This run uses the ASAP7 PDK with modified .lib files. The gates' delay, capacitance and power values were changed, so the results differ from those of the original ASAP7. The other PDK files (.lef, .gds, wire RC) are unchanged.

$ cat src/rtl/lvds_pkg.sv
// Shared constants and lane packing for the FPD-Link style LVDS transmitter.
package lvds_pkg;

  // Default panel timing (pixels / lines)
  localparam int unsigned H_ACTIVE_DEF = 1024;
  localparam int unsigned H_FP_DEF     = 40;
  localparam int unsigned H_SYNC_DEF   = 128;
  localparam int unsigned H_BP_DEF     = 152;
  localparam int unsigned V_ACTIVE_DEF = 600;
  localparam int unsigned V_FP_DEF     = 3;
  localparam int unsigned V_SYNC_DEF   = 6;
  localparam int unsigned V_BP_DEF     = 26;

  // Bits per pixel slot and the clock-lane waveform, MSB sent first
  localparam int unsigned SLOT_LEN    = 7;
  localparam logic [6:0]  CLK_PATTERN = 7'b1100011;

  // One pixel slot worth of serial data, one 7-bit word per lane
  typedef struct packed {
    logic [6:0] lane2;
    logic [6:0] lane1;
    logic [6:0] lane0;
  } lane_word_t;

  // Map 18-bit colour plus controls onto the three data lanes; colour is
  // blanked whenever DE is low so porches and sync always carry zeros.
  function automatic lane_word_t pack_lanes(input logic [23:0] color,
                                            input logic        de,
                                            input logic        hs,
                                            input logic        vs);
    logic [5:0] r;
    logic [5:0] g;
    logic [5:0] b;
    lane_word_t w;
    r = de ? color[23:18] : 6'd0;
    g = de ? color[15:10] : 6'd0;
    b = de ? color[7:2]   : 6'd0;
    w.lane0 = {g[0], r};
    w.lane1 = {b[1:0], g[5:1]};
    w.lane2 = {de, vs, hs, b[5:2]};
    return w;
  endfunction

endpackage

$ cat src/rtl/lvds_serializer.sv
// 7:1 serializer: loads one lane word per slot and shifts the three data
// lanes and the clock lane out MSB-first.
module lvds_serializer
  import lvds_pkg::*;
(
  input  logic       clk_in,
  input  logic       button,
  input  logic       load,
  input  lane_word_t word,
  output logic [2:0] rx,
  output logic       clk_out
);

  lane_word_t data_q, data_d;
  logic [6:0] clk_sr_q, clk_sr_d;

  // Next shift-register contents: reload on the slot boundary, else shift left
  always_comb begin
    // NOTE: every signal gets a default first so no path leaves it unassigned (no latch).
    data_d   = data_q;
    clk_sr_d = clk_sr_q;
    if (load) begin
      data_d   = word;
      clk_sr_d = CLK_PATTERN;
    end else begin
      data_d.lane0 = {data_q.lane0[5:0], 1'b0};
      data_d.lane1 = {data_q.lane1[5:0], 1'b0};
      data_d.lane2 = {data_q.lane2[5:0], 1'b0};
      clk_sr_d     = {clk_sr_q[5:0], 1'b0};
    end
  end

  // Shift registers; cleared in reset so the lanes idle low
  always_ff @(posedge clk_in or negedge button) begin
    // NOTE: sequential state uses non-blocking assignments so all flops update together.
    if (!button) begin
      data_q   <= '0;
      clk_sr_q <= '0;
    end else begin
      data_q   <= data_d;
      clk_sr_q <= clk_sr_d;
    end
  end

  // Outputs come straight from flop MSBs: no combinational path from the word
  assign rx      = {data_q.lane2[6], data_q.lane1[6], data_q.lane0[6]};
  assign clk_out = clk_sr_q[6];

endmodule

$ cat src/rtl/lvds_display.sv
// LVDS panel transmitter top: raster counters, sync/DE decode and the
// per-slot hand-off of the sampled pixel to the serializer.
module lvds_display
  import lvds_pkg::*;
#(
  parameter int unsigned H_ACTIVE = H_ACTIVE_DEF,
  parameter int unsigned H_FP     = H_FP_DEF,
  parameter int unsigned H_SYNC   = H_SYNC_DEF,
  parameter int unsigned H_BP     = H_BP_DEF,
  parameter int unsigned V_ACTIVE = V_ACTIVE_DEF,
  parameter int unsigned V_FP     = V_FP_DEF,
  parameter int unsigned V_SYNC   = V_SYNC_DEF,
  parameter int unsigned V_BP     = V_BP_DEF,
  parameter bit          HS_POL   = 1'b0,
  parameter bit          VS_POL   = 1'b0
) (
  input  logic        clk_in,
  input  logic        button,
  input  logic [23:0] color,
  output logic [11:0] x,
  output logic [11:0] y,
  output logic [2:0]  rx,
  output logic        clk_out,
  output logic [7:0]  led
);

  localparam logic [11:0] H_LAST   = 12'(H_ACTIVE + H_FP + H_SYNC + H_BP - 1);
  localparam logic [11:0] V_LAST   = 12'(V_ACTIVE + V_FP + V_SYNC + V_BP - 1);
  localparam logic [11:0] H_VIS    = 12'(H_ACTIVE);
  localparam logic [11:0] V_VIS    = 12'(V_ACTIVE);
  localparam logic [11:0] HS_START = 12'(H_ACTIVE + H_FP);
  localparam logic [11:0] HS_END   = 12'(H_ACTIVE + H_FP + H_SYNC);
  localparam logic [11:0] VS_START = 12'(V_ACTIVE + V_FP);
  localparam logic [11:0] VS_END   = 12'(V_ACTIVE + V_FP + V_SYNC);
  localparam logic [2:0]  PH_LAST  = 3'(SLOT_LEN - 1);

  logic [2:0]  phase_q, phase_d;
  logic [11:0] x_q, x_d;
  logic [11:0] y_q, y_d;
  logic [7:0]  led_q, led_d;
  logic        de, hs, vs, load;
  lane_word_t  word;

  // Raster advance: phase every cycle, x per slot, y per line, led per frame
  always_comb begin
    phase_d = phase_q + 3'd1;
    x_d     = x_q;
    y_d     = y_q;
    led_d   = led_q;
    if (phase_q == PH_LAST) begin
      phase_d = 3'd0;
      if (x_q == H_LAST) begin
        x_d = 12'd0;
        if (y_q == V_LAST) begin
          y_d   = 12'd0;
          led_d = led_q + 8'd1;
        end else begin
          y_d = y_q + 12'd1;
        end
      end else begin
        x_d = x_q + 12'd1;
      end
    end
  end

  // Raster state registers; reset discards any partial pixel
  always_ff @(posedge clk_in or negedge button) begin
    if (!button) begin
      phase_q <= 3'd0;
      x_q     <= 12'd0;
      y_q     <= 12'd0;
      led_q   <= 8'd0;
    end else begin
      phase_q <= phase_d;
      x_q     <= x_d;
      y_q     <= y_d;
      led_q   <= led_d;
    end
  end

  // Control decode for the coordinate currently on x/y
  always_comb begin
    de   = (x_q < H_VIS) && (y_q < V_VIS);
    hs   = HS_POL ^ ~((x_q >= HS_START) && (x_q < HS_END));
    vs   = VS_POL ^ ~((y_q >= VS_START) && (y_q < VS_END));
    word = pack_lanes(color, de, hs, vs);
    load = (phase_q == PH_LAST);
  end

  // Word captured on the last phase of slot N is shifted out during slot N+1
  lvds_serializer u_ser (
    .clk_in  (clk_in),
    .button  (button),
    .load    (load),
    .word    (word),
    .rx      (rx),
    .clk_out (clk_out)
  );

  assign x   = x_q;
  assign y   = y_q;
  assign led = led_q;

endmodule

$ cat config.mk
export PLATFORM = asap7
export DESIGN_NAME = lvds_display
export DESIGN_NICKNAME = d
export VERILOG_FILES = /design/src/rtl/lvds_pkg.sv /design/src/rtl/lvds_serializer.sv /design/src/rtl/lvds_display.sv
export SDC_FILE = /design/constraint.sdc
export NUM_CORES = 1
export LEC_CHECK = 0
export BUFFER_PORTS_ARGS = -buffer_cell BUFx2_ASAP7_75t_R
export CORE_MARGIN = 1.5
export CORE_UTILIZATION = 55
export CORNER = TC
export CTS_CLUSTER_SIZE = 24
export DETAILED_ROUTE_END_ITERATION = 8
export GPL_ROUTABILITY_DRIVEN = 0
export PLACE_DENSITY = 0.89
export SLEW_MARGIN = 30
export SYNTH_ARGS = -nofsm -noshare
export SYNTH_HDL_FRONTEND = slang
export SYNTH_HIERARCHICAL = 1
export SYNTH_MINIMUM_KEEP_SIZE = 0
export SYNTH_SLANG_ARGS = --single-unit
export TC_NLDM_LIB_FILES = /design/modified/asap7sc7p5t_AO_RVT_TT_nldm_211120.lib /design/modified/asap7sc7p5t_INVBUF_RVT_TT_nldm_220122.lib /design/modified/asap7sc7p5t_OA_RVT_TT_nldm_211120.lib /design/modified/asap7sc7p5t_SIMPLE_RVT_TT_nldm_211120.lib /design/modified/asap7sc7p5t_SEQ_RVT_TT_nldm_220123.lib
$ cat constraint.sdc
# times in ps, capacitances in fF
create_clock -name clk_in -period 755 [get_ports clk_in]
set_clock_uncertainty 10 [all_clocks]
set_input_delay 188.75 -clock clk_in [delete_from_list [all_inputs] [get_ports clk_in]]
set_output_delay 188.75 -clock clk_in [all_outputs]
set_load 5 [all_outputs]
$ cat asap7_excerpts/config.mk
# Some lines of asap7/config.mk
# A value set with ?= is a default, which the design's own settings replace.
export DONT_USE_CELLS          = *x1p*_ASAP7* *xp*_ASAP7*
export DONT_USE_CELLS          += SDF* ICG*
export IO_PLACER_H             ?= M4
export IO_PLACER_V             ?= M5
export MIN_ROUTING_LAYER       ?= M2
export MIN_CLK_ROUTING_LAYER   ?= M4
export MAX_ROUTING_LAYER       ?= M7
$ cat asap7_excerpts/tech.lef
# Some lines of asap7/lef/asap7_tech_1x_201209.lef
LAYER M2
  TYPE ROUTING ;
  DIRECTION HORIZONTAL ;
  WIDTH 0.018 ;
  PITCH 0.045 0.036 ;
END M2
LAYER M3
  TYPE ROUTING ;
  DIRECTION VERTICAL ;
  PITCH 0.036 ;
  WIDTH 0.018 ;
END M3
LAYER M4
  TYPE ROUTING ;
  DIRECTION HORIZONTAL ;
  PITCH 0.048 ;
  WIDTH 0.024 ;
END M4
LAYER M5
  TYPE ROUTING ;
  DIRECTION VERTICAL ;
  PITCH 0.048 ;
  WIDTH 0.024 ;
END M5
LAYER M6
  TYPE ROUTING ;
  DIRECTION HORIZONTAL ;
  PITCH 0.064 ;
  WIDTH 0.032 ;
END M6
LAYER M7
  TYPE ROUTING ;
  DIRECTION VERTICAL ;
  PITCH 0.064 ;
  WIDTH 0.032 ;
  TYPE ROUTING ;
  DIRECTION VERTICAL ;
END M7
# Some lines of asap7/lef/asap7sc7p5t_28_R_1x_220121a.lef
SITE asap7sc7p5t
  CLASS CORE ;
  SIZE 0.054 BY 0.270 ;
END asap7sc7p5t
$ cat asap7_excerpts/setRC.tcl
# Some lines of asap7/setRC.tcl
# kohm/um and fF/um, for estimates until the routed wires are extracted.
set_layer_rc -layer M2 -resistance 4.62311E-02 -capacitance 1.84542E-01
set_layer_rc -layer M3 -resistance 3.63251E-02 -capacitance 1.53955E-01
set_layer_rc -layer M4 -resistance 2.03083E-02 -capacitance 1.89434E-01
set_layer_rc -layer M5 -resistance 1.93005E-02 -capacitance 1.71593E-01
set_layer_rc -layer M6 -resistance 1.18619E-02 -capacitance 1.76146E-01
set_layer_rc -layer M7 -resistance 1.25311E-02 -capacitance 1.47030E-01
set_wire_rc -signal -resistance 3.23151E-02 -capacitance 1.73323E-01
set_wire_rc -clock -resistance 5.13971E-02 -capacitance 1.44549E-01
$ cat asap7_excerpts/modified/cells.lib
/* modified .lib: these are not the original PDK's values */
/* An excerpt, not the whole library; the values are the modified ones that the flow read. Cells:
   for some kinds of gate, the type with the most total area after synthesis of the first run. It
   also covers part of the worst setup path after synthesis of the first run. Some of that path's
   arcs have their delay table, with only the index points near the path's slews and loads. Where
   several tables fit an arc's edges, the slowest sets its delay; tables that set no delay on this
   path are left out. Further tables are examples, with their first few index points only. All files
   have the units and conditions of the first. Other cells, attributes and tables are omitted. */
/* /design/modified/asap7sc7p5t_AO_RVT_TT_nldm_211120.lib (modified) */
library (asap7sc7p5t_AO_RVT_TT_nldm_211120) {
  delay_model : table_lookup;
  capacitive_load_unit (1,ff);
  leakage_power_unit : "1pW";
  time_unit : "1ps";
  voltage_unit : "1V";
  input_threshold_pct_fall : 50;
  input_threshold_pct_rise : 50;
  nom_voltage : 0.7;
  output_threshold_pct_fall : 50;
  output_threshold_pct_rise : 50;
  slew_lower_threshold_pct_fall : 10;
  slew_lower_threshold_pct_rise : 10;
  slew_upper_threshold_pct_fall : 90;
  slew_upper_threshold_pct_rise : 90;
  lu_table_template (delay_template_7x7_x1) {
    variable_1 : input_net_transition;
    variable_2 : total_output_net_capacitance;
  }
  cell (AO21x1_ASAP7_75t_R) {
    area : 0.08748;
    leakage_power () {
      value : 206.266;
    }
    pin (Y) {
      direction : output;
      function : "(A1 * A2) + (B)";
      timing () {
        related_pin : "A1";
        timing_sense : positive_unate;
        timing_type : combinational;
        cell_rise (delay_template_7x7_x1) {
          index_1 ("5, 10, 20");
          index_2 ("0.72, 1.44");
          values ( \
            "29.1133, 34.8275", \
            "31.0478, 36.7592", \
            "34.6012, 40.3187" \
          );
        }
      }
    }
    pin (A1) {
      direction : input;
      capacitance : 0.617188;
    }
    pin (A2) {
      direction : input;
      capacitance : 0.632722;
    }
    pin (B) {
      direction : input;
      capacitance : 0.633518;
    }
  }
}
/* /design/modified/asap7sc7p5t_INVBUF_RVT_TT_nldm_220122.lib (modified) */
library (asap7sc7p5t_INVBUF_RVT_TT_nldm_211120) {
  lu_table_template (delay_template_7x7_x1) {
    variable_1 : input_net_transition;
    variable_2 : total_output_net_capacitance;
  }
  cell (BUFx2_ASAP7_75t_R) {
    area : 0.0729;
    leakage_power () {
      value : 226.467;
    }
    pin (Y) {
      direction : output;
      function : "A";
      timing () {
        related_pin : "A";
        timing_sense : positive_unate;
        timing_type : combinational;
        cell_rise (delay_template_7x7_x1) {
          index_1 ("5, 10");
          index_2 ("1.44, 2.88, 5.76");
          values ( \
            "25.5373, 30.5371, 39.5468", \
            "28.2179, 33.1127, 42.2875" \
          );
        }
      }
    }
    pin (A) {
      direction : input;
      capacitance : 0.55565;
    }
  }
  cell (INVx1_ASAP7_75t_R) {
    area : 0.04374;
    leakage_power () {
      value : 80.3193;
    }
    pin (Y) {
      direction : output;
      function : "!A";
    }
    pin (A) {
      direction : input;
      capacitance : 0.644725;
    }
  }
  cell (INVx3_ASAP7_75t_R) {
    area : 0.0729;
    pin (Y) {
      direction : output;
      function : "!A";
      timing () {
        related_pin : "A";
        timing_sense : negative_unate;
        timing_type : combinational;
        cell_fall (delay_template_7x7_x1) {
          index_1 ("40, 80");
          index_2 ("5.76, 11.52");
          values ( \
            "36.7818, 51.8115", \
            "49.1849, 69.9662" \
          );
        }
      }
    }
    pin (A) {
      direction : input;
      capacitance : 1.83753;
    }
  }
}
/* /design/modified/asap7sc7p5t_OA_RVT_TT_nldm_211120.lib (modified) */
library (asap7sc7p5t_OA_RVT_TT_nldm_211120) {
  lu_table_template (delay_template_7x7_x1) {
    variable_1 : input_net_transition;
    variable_2 : total_output_net_capacitance;
  }
  cell (OA21x2_ASAP7_75t_R) {
    area : 0.10206;
    leakage_power () {
      value : 421.438;
    }
    pin (Y) {
      direction : output;
      function : "(A1 * B) + (A2 * B)";
      timing () {
        related_pin : "A1";
        timing_sense : positive_unate;
        timing_type : combinational;
        cell_rise (delay_template_7x7_x1) {
          index_1 ("5, 10, 20");
          index_2 ("1.44, 2.88, 5.76");
          values ( \
            "30.0799, 35.3392, 44.4674", \
            "32.2488, 37.5045, 46.6214", \
            "36.9695, 42.1454, 51.2784" \
          );
        }
      }
    }
    pin (A1) {
      direction : input;
      capacitance : 0.604606;
    }
    pin (A2) {
      direction : input;
      capacitance : 0.637531;
    }
    pin (B) {
      direction : input;
      capacitance : 0.624193;
    }
  }
}
/* /design/modified/asap7sc7p5t_SIMPLE_RVT_TT_nldm_211120.lib (modified) */
library (asap7sc7p5t_SIMPLE_RVT_TT_nldm_211120) {
  lu_table_template (delay_template_7x7_x1) {
    variable_1 : input_net_transition;
    variable_2 : total_output_net_capacitance;
  }
  power_lut_template (power_template_7x7_x1) {
    variable_1 : input_transition_time;
    variable_2 : total_output_net_capacitance;
  }
  cell (AND2x2_ASAP7_75t_R) {
    area : 0.08748;
    leakage_power () {
      value : 356.491;
    }
    pin (Y) {
      direction : output;
      function : "(A * B)";
      timing () {
        related_pin : "A";
        timing_sense : positive_unate;
        timing_type : combinational;
        cell_rise (delay_template_7x7_x1) {
          index_1 ("5, 10");
          index_2 ("1.44, 2.88, 5.76");
          values ( \
            "33.7492, 39.9725, 50.7849", \
            "35.8529, 42.0574, 52.9115" \
          );
        }
      }
      internal_power () {
        related_pin : "B";
        rise_power (power_template_7x7_x1) {
          index_1 ("5, 10");
          index_2 ("1.44, 2.88, 5.76");
          values ( \
            "0.18035, 0.188515, 0.196875", \
            "0.176866, 0.184942, 0.193494" \
          );
        }
      }
    }
    pin (A) {
      direction : input;
      capacitance : 0.401161;
    }
    pin (B) {
      direction : input;
      capacitance : 0.436847;
    }
  }
  cell (NAND2x1_ASAP7_75t_R) {
    area : 0.08748;
    leakage_power () {
      value : 152.363;
    }
    pin (Y) {
      direction : output;
      function : "(!A) + (!B)";
      timing () {
        related_pin : "A";
        timing_sense : negative_unate;
        timing_type : combinational;
        cell_rise (delay_template_7x7_x1) {
          index_1 ("5, 10");
          index_2 ("0.72, 1.44, 2.88");
          values ( \
            "16.292, 20.9458, 30.0228", \
            "18.9852, 23.7918, 32.8384" \
          );
        }
      }
    }
    pin (A) {
      direction : input;
      capacitance : 1.12881;
    }
    pin (B) {
      direction : input;
      capacitance : 1.12898;
    }
  }
  cell (NOR2x1_ASAP7_75t_R) {
    area : 0.08748;
    leakage_power () {
      value : 98.4754;
    }
    pin (Y) {
      direction : output;
      function : "(!A * !B)";
      timing () {
        related_pin : "A";
        timing_sense : negative_unate;
        timing_type : combinational;
        cell_rise (delay_template_7x7_x1) {
          index_1 ("5, 10, 20");
          index_2 ("0.72, 1.44, 2.88");
          values ( \
            "13.8642, 18.0554, 26.312", \
            "16.1104, 20.3346, 28.6341", \
            "19.6766, 24.377, 32.7211" \
          );
        }
      }
    }
    pin (A) {
      direction : input;
      capacitance : 0.981333;
    }
    pin (B) {
      direction : input;
      capacitance : 0.996836;
    }
  }
  cell (OR3x1_ASAP7_75t_R) {
    area : 0.08748;
    leakage_power () {
      value : 153.119;
    }
    pin (Y) {
      direction : output;
      function : "(A) + (B) + (C)";
    }
    pin (A) {
      direction : input;
      capacitance : 0.627;
    }
    pin (B) {
      direction : input;
      capacitance : 0.586246;
    }
    pin (C) {
      direction : input;
      capacitance : 0.586549;
    }
  }
  cell (OR5x1_ASAP7_75t_R) {
    area : 0.11664;
    pin (Y) {
      direction : output;
      function : "(A) + (B) + (C) + (D) + (E)";
      timing () {
        related_pin : "B";
        timing_sense : positive_unate;
        timing_type : combinational;
        cell_fall (delay_template_7x7_x1) {
          index_1 ("20, 40, 80");
          index_2 ("0.72, 1.44");
          values ( \
            "82.5879, 91.2285", \
            "90.927, 99.4473", \
            "105.612, 114.502" \
          );
        }
      }
      timing () {
        related_pin : "C";
        timing_sense : positive_unate;
        timing_type : combinational;
        cell_fall (delay_template_7x7_x1) {
          index_1 ("20, 40, 80");
          index_2 ("2.88, 5.76");
          values ( \
            "110.156, 132.686", \
            "117.493, 140.036", \
            "130.298, 153.082" \
          );
        }
      }
      timing () {
        related_pin : "D";
        timing_sense : positive_unate;
        timing_type : combinational;
        cell_fall (delay_template_7x7_x1) {
          index_1 ("40, 80");
          index_2 ("0.72, 1.44");
          values ( \
            "97.6526, 106.277", \
            "108.024, 116.871" \
          );
        }
      }
    }
    pin (A) {
      direction : input;
      capacitance : 0.547661;
    }
    pin (B) {
      direction : input;
      capacitance : 0.497847;
    }
    pin (C) {
      direction : input;
      capacitance : 0.496086;
    }
    pin (D) {
      direction : input;
      capacitance : 0.496754;
    }
    pin (E) {
      direction : input;
      capacitance : 0.536301;
    }
  }
  cell (TIEHIx1_ASAP7_75t_R) {
    area : 0.04374;
    leakage_power () {
      value : 1.49938;
    }
    pin (H) {
      direction : output;
      function : "1";
    }
  }
  cell (XNOR2x2_ASAP7_75t_R) {
    area : 0.16038;
    leakage_power () {
      value : 347.709;
    }
    pin (Y) {
      direction : output;
      function : "(A * B) + (!A * !B)";
      timing () {
        related_pin : "B";
        timing_sense : negative_unate;
        timing_type : combinational;
        when : "!A";
        cell_rise (delay_template_7x7_x1) {
          index_1 ("10, 20, 40");
          index_2 ("1.44, 2.88");
          values ( \
            "52.0404, 57.7812", \
            "57.2639, 63.048", \
            "65.9207, 71.6996" \
          );
        }
      }
      internal_power () {
        related_pin : "B";
        when : "!A";
        rise_power (power_template_7x7_x1) {
          index_1 ("5, 10, 20");
          index_2 ("1.44, 2.88");
          values ( \
            "0.577835, 0.587084", \
            "0.573164, 0.582029", \
            "0.566284, 0.57515" \
          );
        }
      }
    }
    pin (A) {
      direction : input;
      capacitance : 0.953202;
    }
    pin (B) {
      direction : input;
      capacitance : 0.921541;
    }
  }
}
/* /design/modified/asap7sc7p5t_SEQ_RVT_TT_nldm_220123.lib (modified) */
library (asap7sc7p5t_SEQ_RVT_TT_nldm_220123) {
  lu_table_template (delay_template_7x7) {
    variable_1 : input_net_transition;
    variable_2 : total_output_net_capacitance;
  }
  power_lut_template (passive_power_template_7x1) {
    variable_1 : input_transition_time;
  }
  cell (DFFASRHQNx1_ASAP7_75t_R) {
    area : 0.37908;
    leakage_power () {
      value : 380.893;
    }
    pin (QN) {
      direction : output;
      function : "IQN";
      timing () {
        related_pin : "CLK";
        timing_sense : non_unate;
        timing_type : rising_edge;
        cell_rise (delay_template_7x7) {
          index_1 ("5, 10");
          index_2 ("1.44, 2.88, 5.76");
          values ( \
            "78.4969, 90.3522, 109.961", \
            "80.8919, 92.7553, 112.365" \
          );
        }
      }
    }
    pin (CLK) {
      direction : input;
      capacitance : 0.41198;
      internal_power () {
        when : "(!D * !RESETN * !SETN * !QN)";
        rise_power (passive_power_template_7x1) {
          index_1 ("5, 10, 20");
          values ( \
            "0.307066, 0.303724, 0.298112" \
          );
        }
      }
    }
    pin (D) {
      direction : input;
      capacitance : 0.499894;
    }
    pin (RESETN) {
      direction : input;
      capacitance : 0.658413;
    }
    pin (SETN) {
      direction : input;
      capacitance : 0.960711;
    }
    ff (IQN,IQNN) {
      clear : "!SETN";
      clocked_on : "CLK";
      next_state : "!D";
      preset : "!RESETN";
    }
  }
}
(results with the modified .lib)
# == Use of the excerpt's cells after synthesis of the first run ==
# synth_cell_usage
lib_cell,count,total_area_um2
DFFASRHQNx1,63,23.882
XNOR2x2,21,3.368
AND2x2,27,2.362
NAND2x1,23,2.012
OA21x2,19,1.939
INVx1,36,1.575
OR3x1,18,1.575
OR5x1,9,1.050
AO21x1,8,0.700
BUFx2,8,0.583
NOR2x1,6,0.525
INVx3,3,0.219
TIEHIx1,2,0.087
other types (14),44,4.695
all cells,287,44.571

# == Worst setup path after synthesis of the first run, arc by arc ==
# OpenSTA, ideal clock, no wires.
# synth_path_start
kind,register -> register
launch_clock_arrival_ps,0.0
# synth_arcs
lib_cell,arc,edge_in_out,input_slew_ps,output_load_fF,cell_delay_ps
DFFASRHQNx1,CLK -> QN,rise -> rise,0.0,4.14,96.5
INVx3,A -> Y,rise -> fall,69.2,7.61,52.0
OR5x1,B -> Y,fall -> fall,59.3,1.08,102.4
OR5x1,C -> Y,fall -> fall,37.2,4.48,129.0
OR5x1,D -> Y,fall -> fall,79.6,0.82,109.1
XNOR2x2,B -> Y,fall -> rise,33.8,0.50,59.4
# synth_capture
t_arrival_ps,548.5
t_required_ps,707.1
path_slack_ps,158.5

(results with the modified .lib)
==> results of run 1 <==
[power breakdown]
part	total (mW)	internal, mW	switching (mW)
clock network	0.0770	0.0404	0.0366
logic	0.0109	0.00522	0.00563
registers	0.0765	0.0757	0.000725
[per-layer routing]
metal	global-route usage, %	up-vias
M1	-	1081
M2	14.3	1566
M3	13.1	171
M4	2.68	37
M5	2.56	0
M6	0	0
M7	0	-
[path summary, 6_finish.rpt]
| kind | end | slack (ps) | cells after the start |
|---|---|---|---|
| setup / recovery | led[7]$_DFFE_PN0P_ | 115 | 5 |
| hold / removal | u_ser/clk_sr_q[2]$_DFF_PN0_ | 54 | 1 |
| setup reg to reg | led[7]$_DFFE_PN0P_ | 115 | 5 |
| hold reg to reg | u_ser/clk_sr_q[2]$_DFF_PN0_ | 54 | 1 |
| max in group asynchronous | u_ser/data_q[7]$_DFF_PN0_ | 471 | 2 |
| min in group asynchronous | led[7]$_DFFE_PN0P_ | 95 | 1 |
[metrics by stage]
stage               hold WS (ps)  instances  total power, mW
floorplan                   61.3        348           0.0859
global placement            62.3        456           0.0900
detailed placement          63.3        456           0.0901
CTS                         53.5        472            0.165
global route                54.4        472            0.169
finish                      53.7        472            0.164
[Yosys cell counts, drive strengths merged (4+ instances only)]
library cell / instances
DFFASRHQN: 63
INV: 43
AND2: 27
XNOR2: 24
NAND2: 23
OA21: 19
OR3: 18
BUF: 14
AND3: 10
OR5: 9
AO21: 8
NOR2: 6
OAI21: 6
OR4: 6
OR2: 4
[state kept, by name (all words and copies together), names as in the netlist]
| signal | flops |
|---|---|
| y | 12 |
| led | 8 |
| u_ser/rx | 3 |
| u_ser/clk_sr_q | 7 |
| u_ser/data_q | 18 |
| x | 12 |
| phase_q | 3 |
[cells in the final DEF (no fill, tap or decap), types with 6 or more instances in the layout]
cell type and n:
INVx1 36, AND2x2 27, OR5x1 9, NOR2x1 6, DFFASRHQNx1 63, TIEHIx1 63
BUFx2 64, OAI21x1 6, XNOR2x2 21, OR4x1 6, AND3x1 10, NAND2x1 23
AO21x1 8, OA21x2 19, OR3x1 18, INVx3 8
[critical path: cells and delay by family (launching register included)]
| family | cells | cell delay, ps |
|---|---|---|
| xor+xnor | 1 | 61 |
| simple gates | 4 | 422 |
| flops | 1 | 120 |
[layout make-up]
class                           instances  share of cell area, %
Clock buffer                           10                   2.04
Clock inverter                          6                  0.790
Inverter                               43                   3.84
Multi-Input combinational cell        165                   32.1
Sequential cell                        63                   44.6
Tap cell                               64                   3.48
Tie cell                               63                   5.15
Timing Repair Buffer                   58                   7.98
[kinds of logic (layout without fill, tap and decap cells)]
| logic type | Yosys count | in the layout | synth area share (%) |
|---|---|---|---|
| compound gates | 34 | 34 | 7.75 |
| simple gates | 107 | 107 | 22.1 |
| xor+xnor | 24 | 24 | 8.73 |
| other cells | 2 | 63 | 0.196 |
| flops | 63 | 63 | 53.6 |
| buf+inv | 57 | 117 | 7.62 |
==> run_results.csv, run 1 <==
group,metric,value,unit
sta,setup-tns-final,0,ps
hold_path,worst_hold_startpoint,"u_ser/clk_sr_q[1]$_DFF_PN0_",
sta,final_hold_viol_count,0,
sta,report.final.setup_viol,0,
cts,post_cts.repair.setup_buffers,0,
yosys,ys_top_cells_by_area,"DFFASRHQNx1 (54%), XNOR2x2 (7.6%), AND2x2 (5.3%), NAND2x1 (4.5%), OA21x2 (4.4%)",
grt,grt_pass1_vias,2699,
die,num_io_pins,62,
sta,max_freq,1560,MHz
job,max-cap-violations,0,
cts,clk_pin_slew_worst_paths,51,ps
yosys,post_synth.cell_area_avg,0.155,sq um
sta,final-max-slew-violation-count,0,
routing,m3_length,396,um
routing,totalWireLength,779,um
run_status,status,"completed",
cts,cts_hold_buf,0,
yosys,synth_ff_type,"DFFASRHQNx1",
critical_path,worstSetupPathType,"register to register",
sta,finalWorstPathRequiredPeriod,640,ps
pwr,max-vdd-ir-drop,1.64,mV
cts,htreeDepth,3,
yosys,synth_seq_area_share,53.6,%
routing,detail-route-antenna-nets,0,
die,die_area,144,sq um
yosys,postSynthRegisterBits,63,
routing,route.vias.total,2855,
grt,grt_max_degree,36,
critical_path,timing.critical_path.fanout_max,13,
critical_path,worst-endpoint-arrival,704,ps
sta,worst-slew-pin-transition,193,ps
final_layout,nets,429,
yosys,synthDominantAreaCellType,"DFFASRHQNx1",
yosys,synth.cell_area,44.6,sq um
routing,post-route-drc-count,0,
critical_path,startpoint_type,"register",
critical_path,startpoint,"x[9]$_DFFE_PN0P_",
pwr,leakage_component_of_the_power,67.2,nW
final_layout,area_growth_syn_to_layout,20.2,%
routing,wire_per_inst,1.65,um
cts,count_of_cells_resized_by_post_cts_repair,0,
routing,m4_length,70,um
placed_design,pre_cts_ws,127,ps
final_layout,drive_gt1_share,37.5,%
die,fp.dieW,12.0,um
routing,route.layer.m2.wl,279,um
hold_path,hold_class,"register to register",
cts,cts.path.max_buffers,2,
grt,grt_first_pass_wirelength,1270,um
cts,tritoncts.num_buffers,9,
yosys,synth_cell_type_count,27,
critical_path,crit_path_frequent_cell,"OR5x1",
cts,cts_tree,"done",
final_layout,antennaDiodeCount,0,
placed_design,buffer_ports.inserted,55,
routing,vias_per_cell,6.05,
die,std_cell_rows,32,
cts,clk-insertion-delay-late,100,ps
final_layout,nFillCells,378,
cts,clock-sinks,63,
critical_path,critical_path.cell_chain,"NAND2x1 -> OR5x1 -> OR3x1 -> OR5x1 -> XNOR2x2",
critical_path,critPathRequiredTime,819,ps
final_layout,finalCoreUtilization,69.1,%
routing,drt_iter0_drc,87,
critical_path,critical-path-slowest-cell,"OR3x1",
grt,globalRouteTotalUtil,6.65,%
die,design.core.area,77.4,sq um
yosys,synth_async_sr_flop_share,100,%
critical_path,worstSetupEndpointType,"register",
sta,grt_setup_unrepaired,"no",
cts,clockRootBuffer,"BUFx2",
final_layout,fin_area,53.6,sq um
die,dieHeight,12.0,um
critical_path,reg2reg_from,"x[9]$_DFFE_PN0P_",
placed_design,placed_area,52.0,sq um
yosys,postSynthCellCount,287,
yosys,yosys_warnings,33,
critical_path,critPathMaxStageDelay,144,ps
sta,maxSlewHeadroom,39.7,%
sta,final.setup.worst_slack,115,ps
placed_design,post_detail_place_hpwl,564,um
routing,drt_pass_1_iters,3,
routing,dr_top_layer,"M5",
sta,min_period_over_period,84.8,%
pwr,powerDensity,3070,nW/um^2
grt,overflow,0,
final_layout,seqCellArea,23.9,sq um
yosys,synth_top_cell_area_share,53.6,%
final_layout,multi_input_comb_area,17.2,sq um
die,start_util,57.5,%
(Power assumes the default switching activity.)
==> inputs of run 2 (changes only) <==
Clock period 755 ps to 600 ps, I/O delays scaled along.
(results with the modified .lib)
==> run_results.csv, run 2 (synthesized netlist as in run 1, its figures left out) <==
group,metric,value,unit
run_status,status,"completed",
pwr,switching_power,0.0514,mW
cts,cts.path.max_buffers,2,
sta,final-max-slew-violation-count,0,
cts,tritoncts.num_buffers,9,
pwr,relative_contribution_of_the_clock_network_to_total_power,41.4,%
final_layout,final_cell_count_no_fill,493,
pwr,powerDensity,3400,nW/um^2
placed_design,post_detail_place_hpwl,594,um
sta,report.final.setup_viol,0,
job,max-cap-violations,0,
sta,worst-slew-pin-transition,195,ps
cts,htreeDepth,3,
final_layout,drive_gt1_share,41.3,%
critical_path,worst-endpoint-arrival,663,ps
die,dieHeight,12.0,um
die,fp.dieW,12.0,um
final_layout,max_ffs_per_register,18,
final_layout,largest_register,"u_ser/data_q",
critical_path,worst_r2r_path_depth,6,
die,num_io_pins,62,
sta,max_freq,1670,MHz
pwr,power_report.internal_total,0.137,mW
pwr,sequentialPowerShare,51.1,%
pwr,switching_share,27.3,%
critical_path,reg2reg_slack,2,ps
die,start_util,57.5,%
critical_path,timing.critical_path.fanout_max,7,
grt,globalRouteTotalUtil,6.84,%
routing,drt_pass_1_iters,4,
routing,detail-route-antenna-nets,0,
critical_path,worstSetupEndpointType,"register",
final_layout,antennaDiodeCount,0,
cts,clock-sinks,63,
placed_design,place_inst,471,
final_layout,mostFrequentLayoutCell,"BUFx2",
sta,grt_setup_unrepaired,"yes",
final_layout,finalCoreUtilization,71.3,%
routing,drt_iter0_drc,94,
critical_path,startpoint_type,"register",
critical_path,worstSetupPathType,"register to register",
grt,overflow,0,
routing,route.vias.total,3001,
routing,wire_per_inst,1.65,um
pwr,total_power,0.188,mW
sta,final_hold_viol_count,0,
pwr,max-vdd-ir-drop,1.12,mV
cts,cts_tree,"done",
sta,maxSlewHeadroom,39.2,%
routing,vias_per_cell,6.09,
grt,grt_pass1_vias,2760,
sta,finalWorstPathRequiredPeriod,598,ps
final_layout,area_growth_syn_to_layout,24.0,%
final_layout,layout_common_cells,"BUFx2 (64), DFFASRHQNx1 (63), TIEHIx1 (63)",
die,design.core.area,77.4,sq um
cts,clockRootBuffer,"BUFx2",
routing,totalWireLength,812,um
hold_path,hold_class,"primary input to asynchronous set/reset pin",
routing,post-route-drc-count,0,
sta,min_period_over_period,99.7,%
grt,grt_max_degree,36,
cts,clk-insertion-delay-late,99,ps
pwr,comb_power_share,7.4,%
die,die_area,144,sq um
critical_path,critPathRequiredTime,665,ps
pwr,leakage_component_of_the_power,74.3,nW
die,std_cell_rows,32,
final_layout,nets,450,
cts,clk_pin_slew_worst_paths,46,ps
grt,grt_first_pass_wirelength,1300,um
placed_design,buffer_ports.inserted,55,
## run 2: power groups by stage
| stage | sequential (mW) | clock [mW] | combinational [mW] |
|---|---|---|---|
| finish | 0.0961 | 0.0779 | 0.0140 |
| global route | 0.0962 | 0.0829 | 0.0149 |
| CTS | 0.0961 | 0.0784 | 0.0138 |
| detailed placement | 0.0998 | 0 | 0.0138 |
| global placement | 0.0998 | 0 | 0.0136 |
| floorplan | 0.0997 | 0 | 0.00831 |
## run 2: what timing repair did
item                                   CTS  global route
pin swaps                                0             2
hold buffers                             0             0
setup buffers                            0             6
endpoints found under the hold margin    0             0
setup endpoints to repair                5             3
resized for setup                        1             2
## run 2: per-layer routing
metal / wire length (um) / part of all wire (%) / track usage, %
M5: 37 / 4.6 / 2.92
M6: 0 / 0 / 0
M2: 295 / 36 / 15.2
M7: 0 / 0 / 0
M3: 402 / 50 / 13.1
M4: 77 / 9.5 / 2.46
## run 2: cell type report
type / instances / area [sq um]
clock buffer: 10 / 0.831
clock inverter: 6 / 0.394
fill: 371 / 22.2
inverter: 43 / 2.07
multi-input combinational: 165 / 17.2
sequential: 63 / 23.9
tap: 64 / 1.87
tie: 63 / 2.76
timing repair buffer: 79 / 6.23
## run 2: worst max-delay path: stages, from the launching register on
cell and delay (ps):
DFFASRHQNx1 99, OR3x1 69, OR4x1 92, BUFx6f 47, OR5x1 123, OR3x1 78, XNOR2x2 57
## run 2: final timing paths
check,from,endpoint
max in group asynchronous,button,u_ser/data_q[7]$_DFF_PN0_
max reg2reg,x[1]$_DFFE_PN0P_,y[8]$_DFFE_PN0P_
max,x[1]$_DFFE_PN0P_,y[8]$_DFFE_PN0P_
min reg2reg,u_ser/clk_sr_q[1]$_DFF_PN0_,u_ser/clk_sr_q[2]$_DFF_PN0_
min,button,led[6]$_DFFE_PN0P_
min in group clk_in,u_ser/clk_sr_q[1]$_DFF_PN0_,u_ser/clk_sr_q[2]$_DFF_PN0_
## run 2: metrics by stage
stage	worst slack (ps)	area [sq um]	TNS [ps]	hold slack [ps]
after floorplan	3.54	47.2	0	61.3
after global placement	8.13	53.5	0	62.5
after detailed placement	-6.99	53.5	-7.73	63.3
after CTS	2.72	54.7	0	57.1
after global routing	-10.5	55.3	-13.9	54.8
final	1.96	55.3	0	55.2
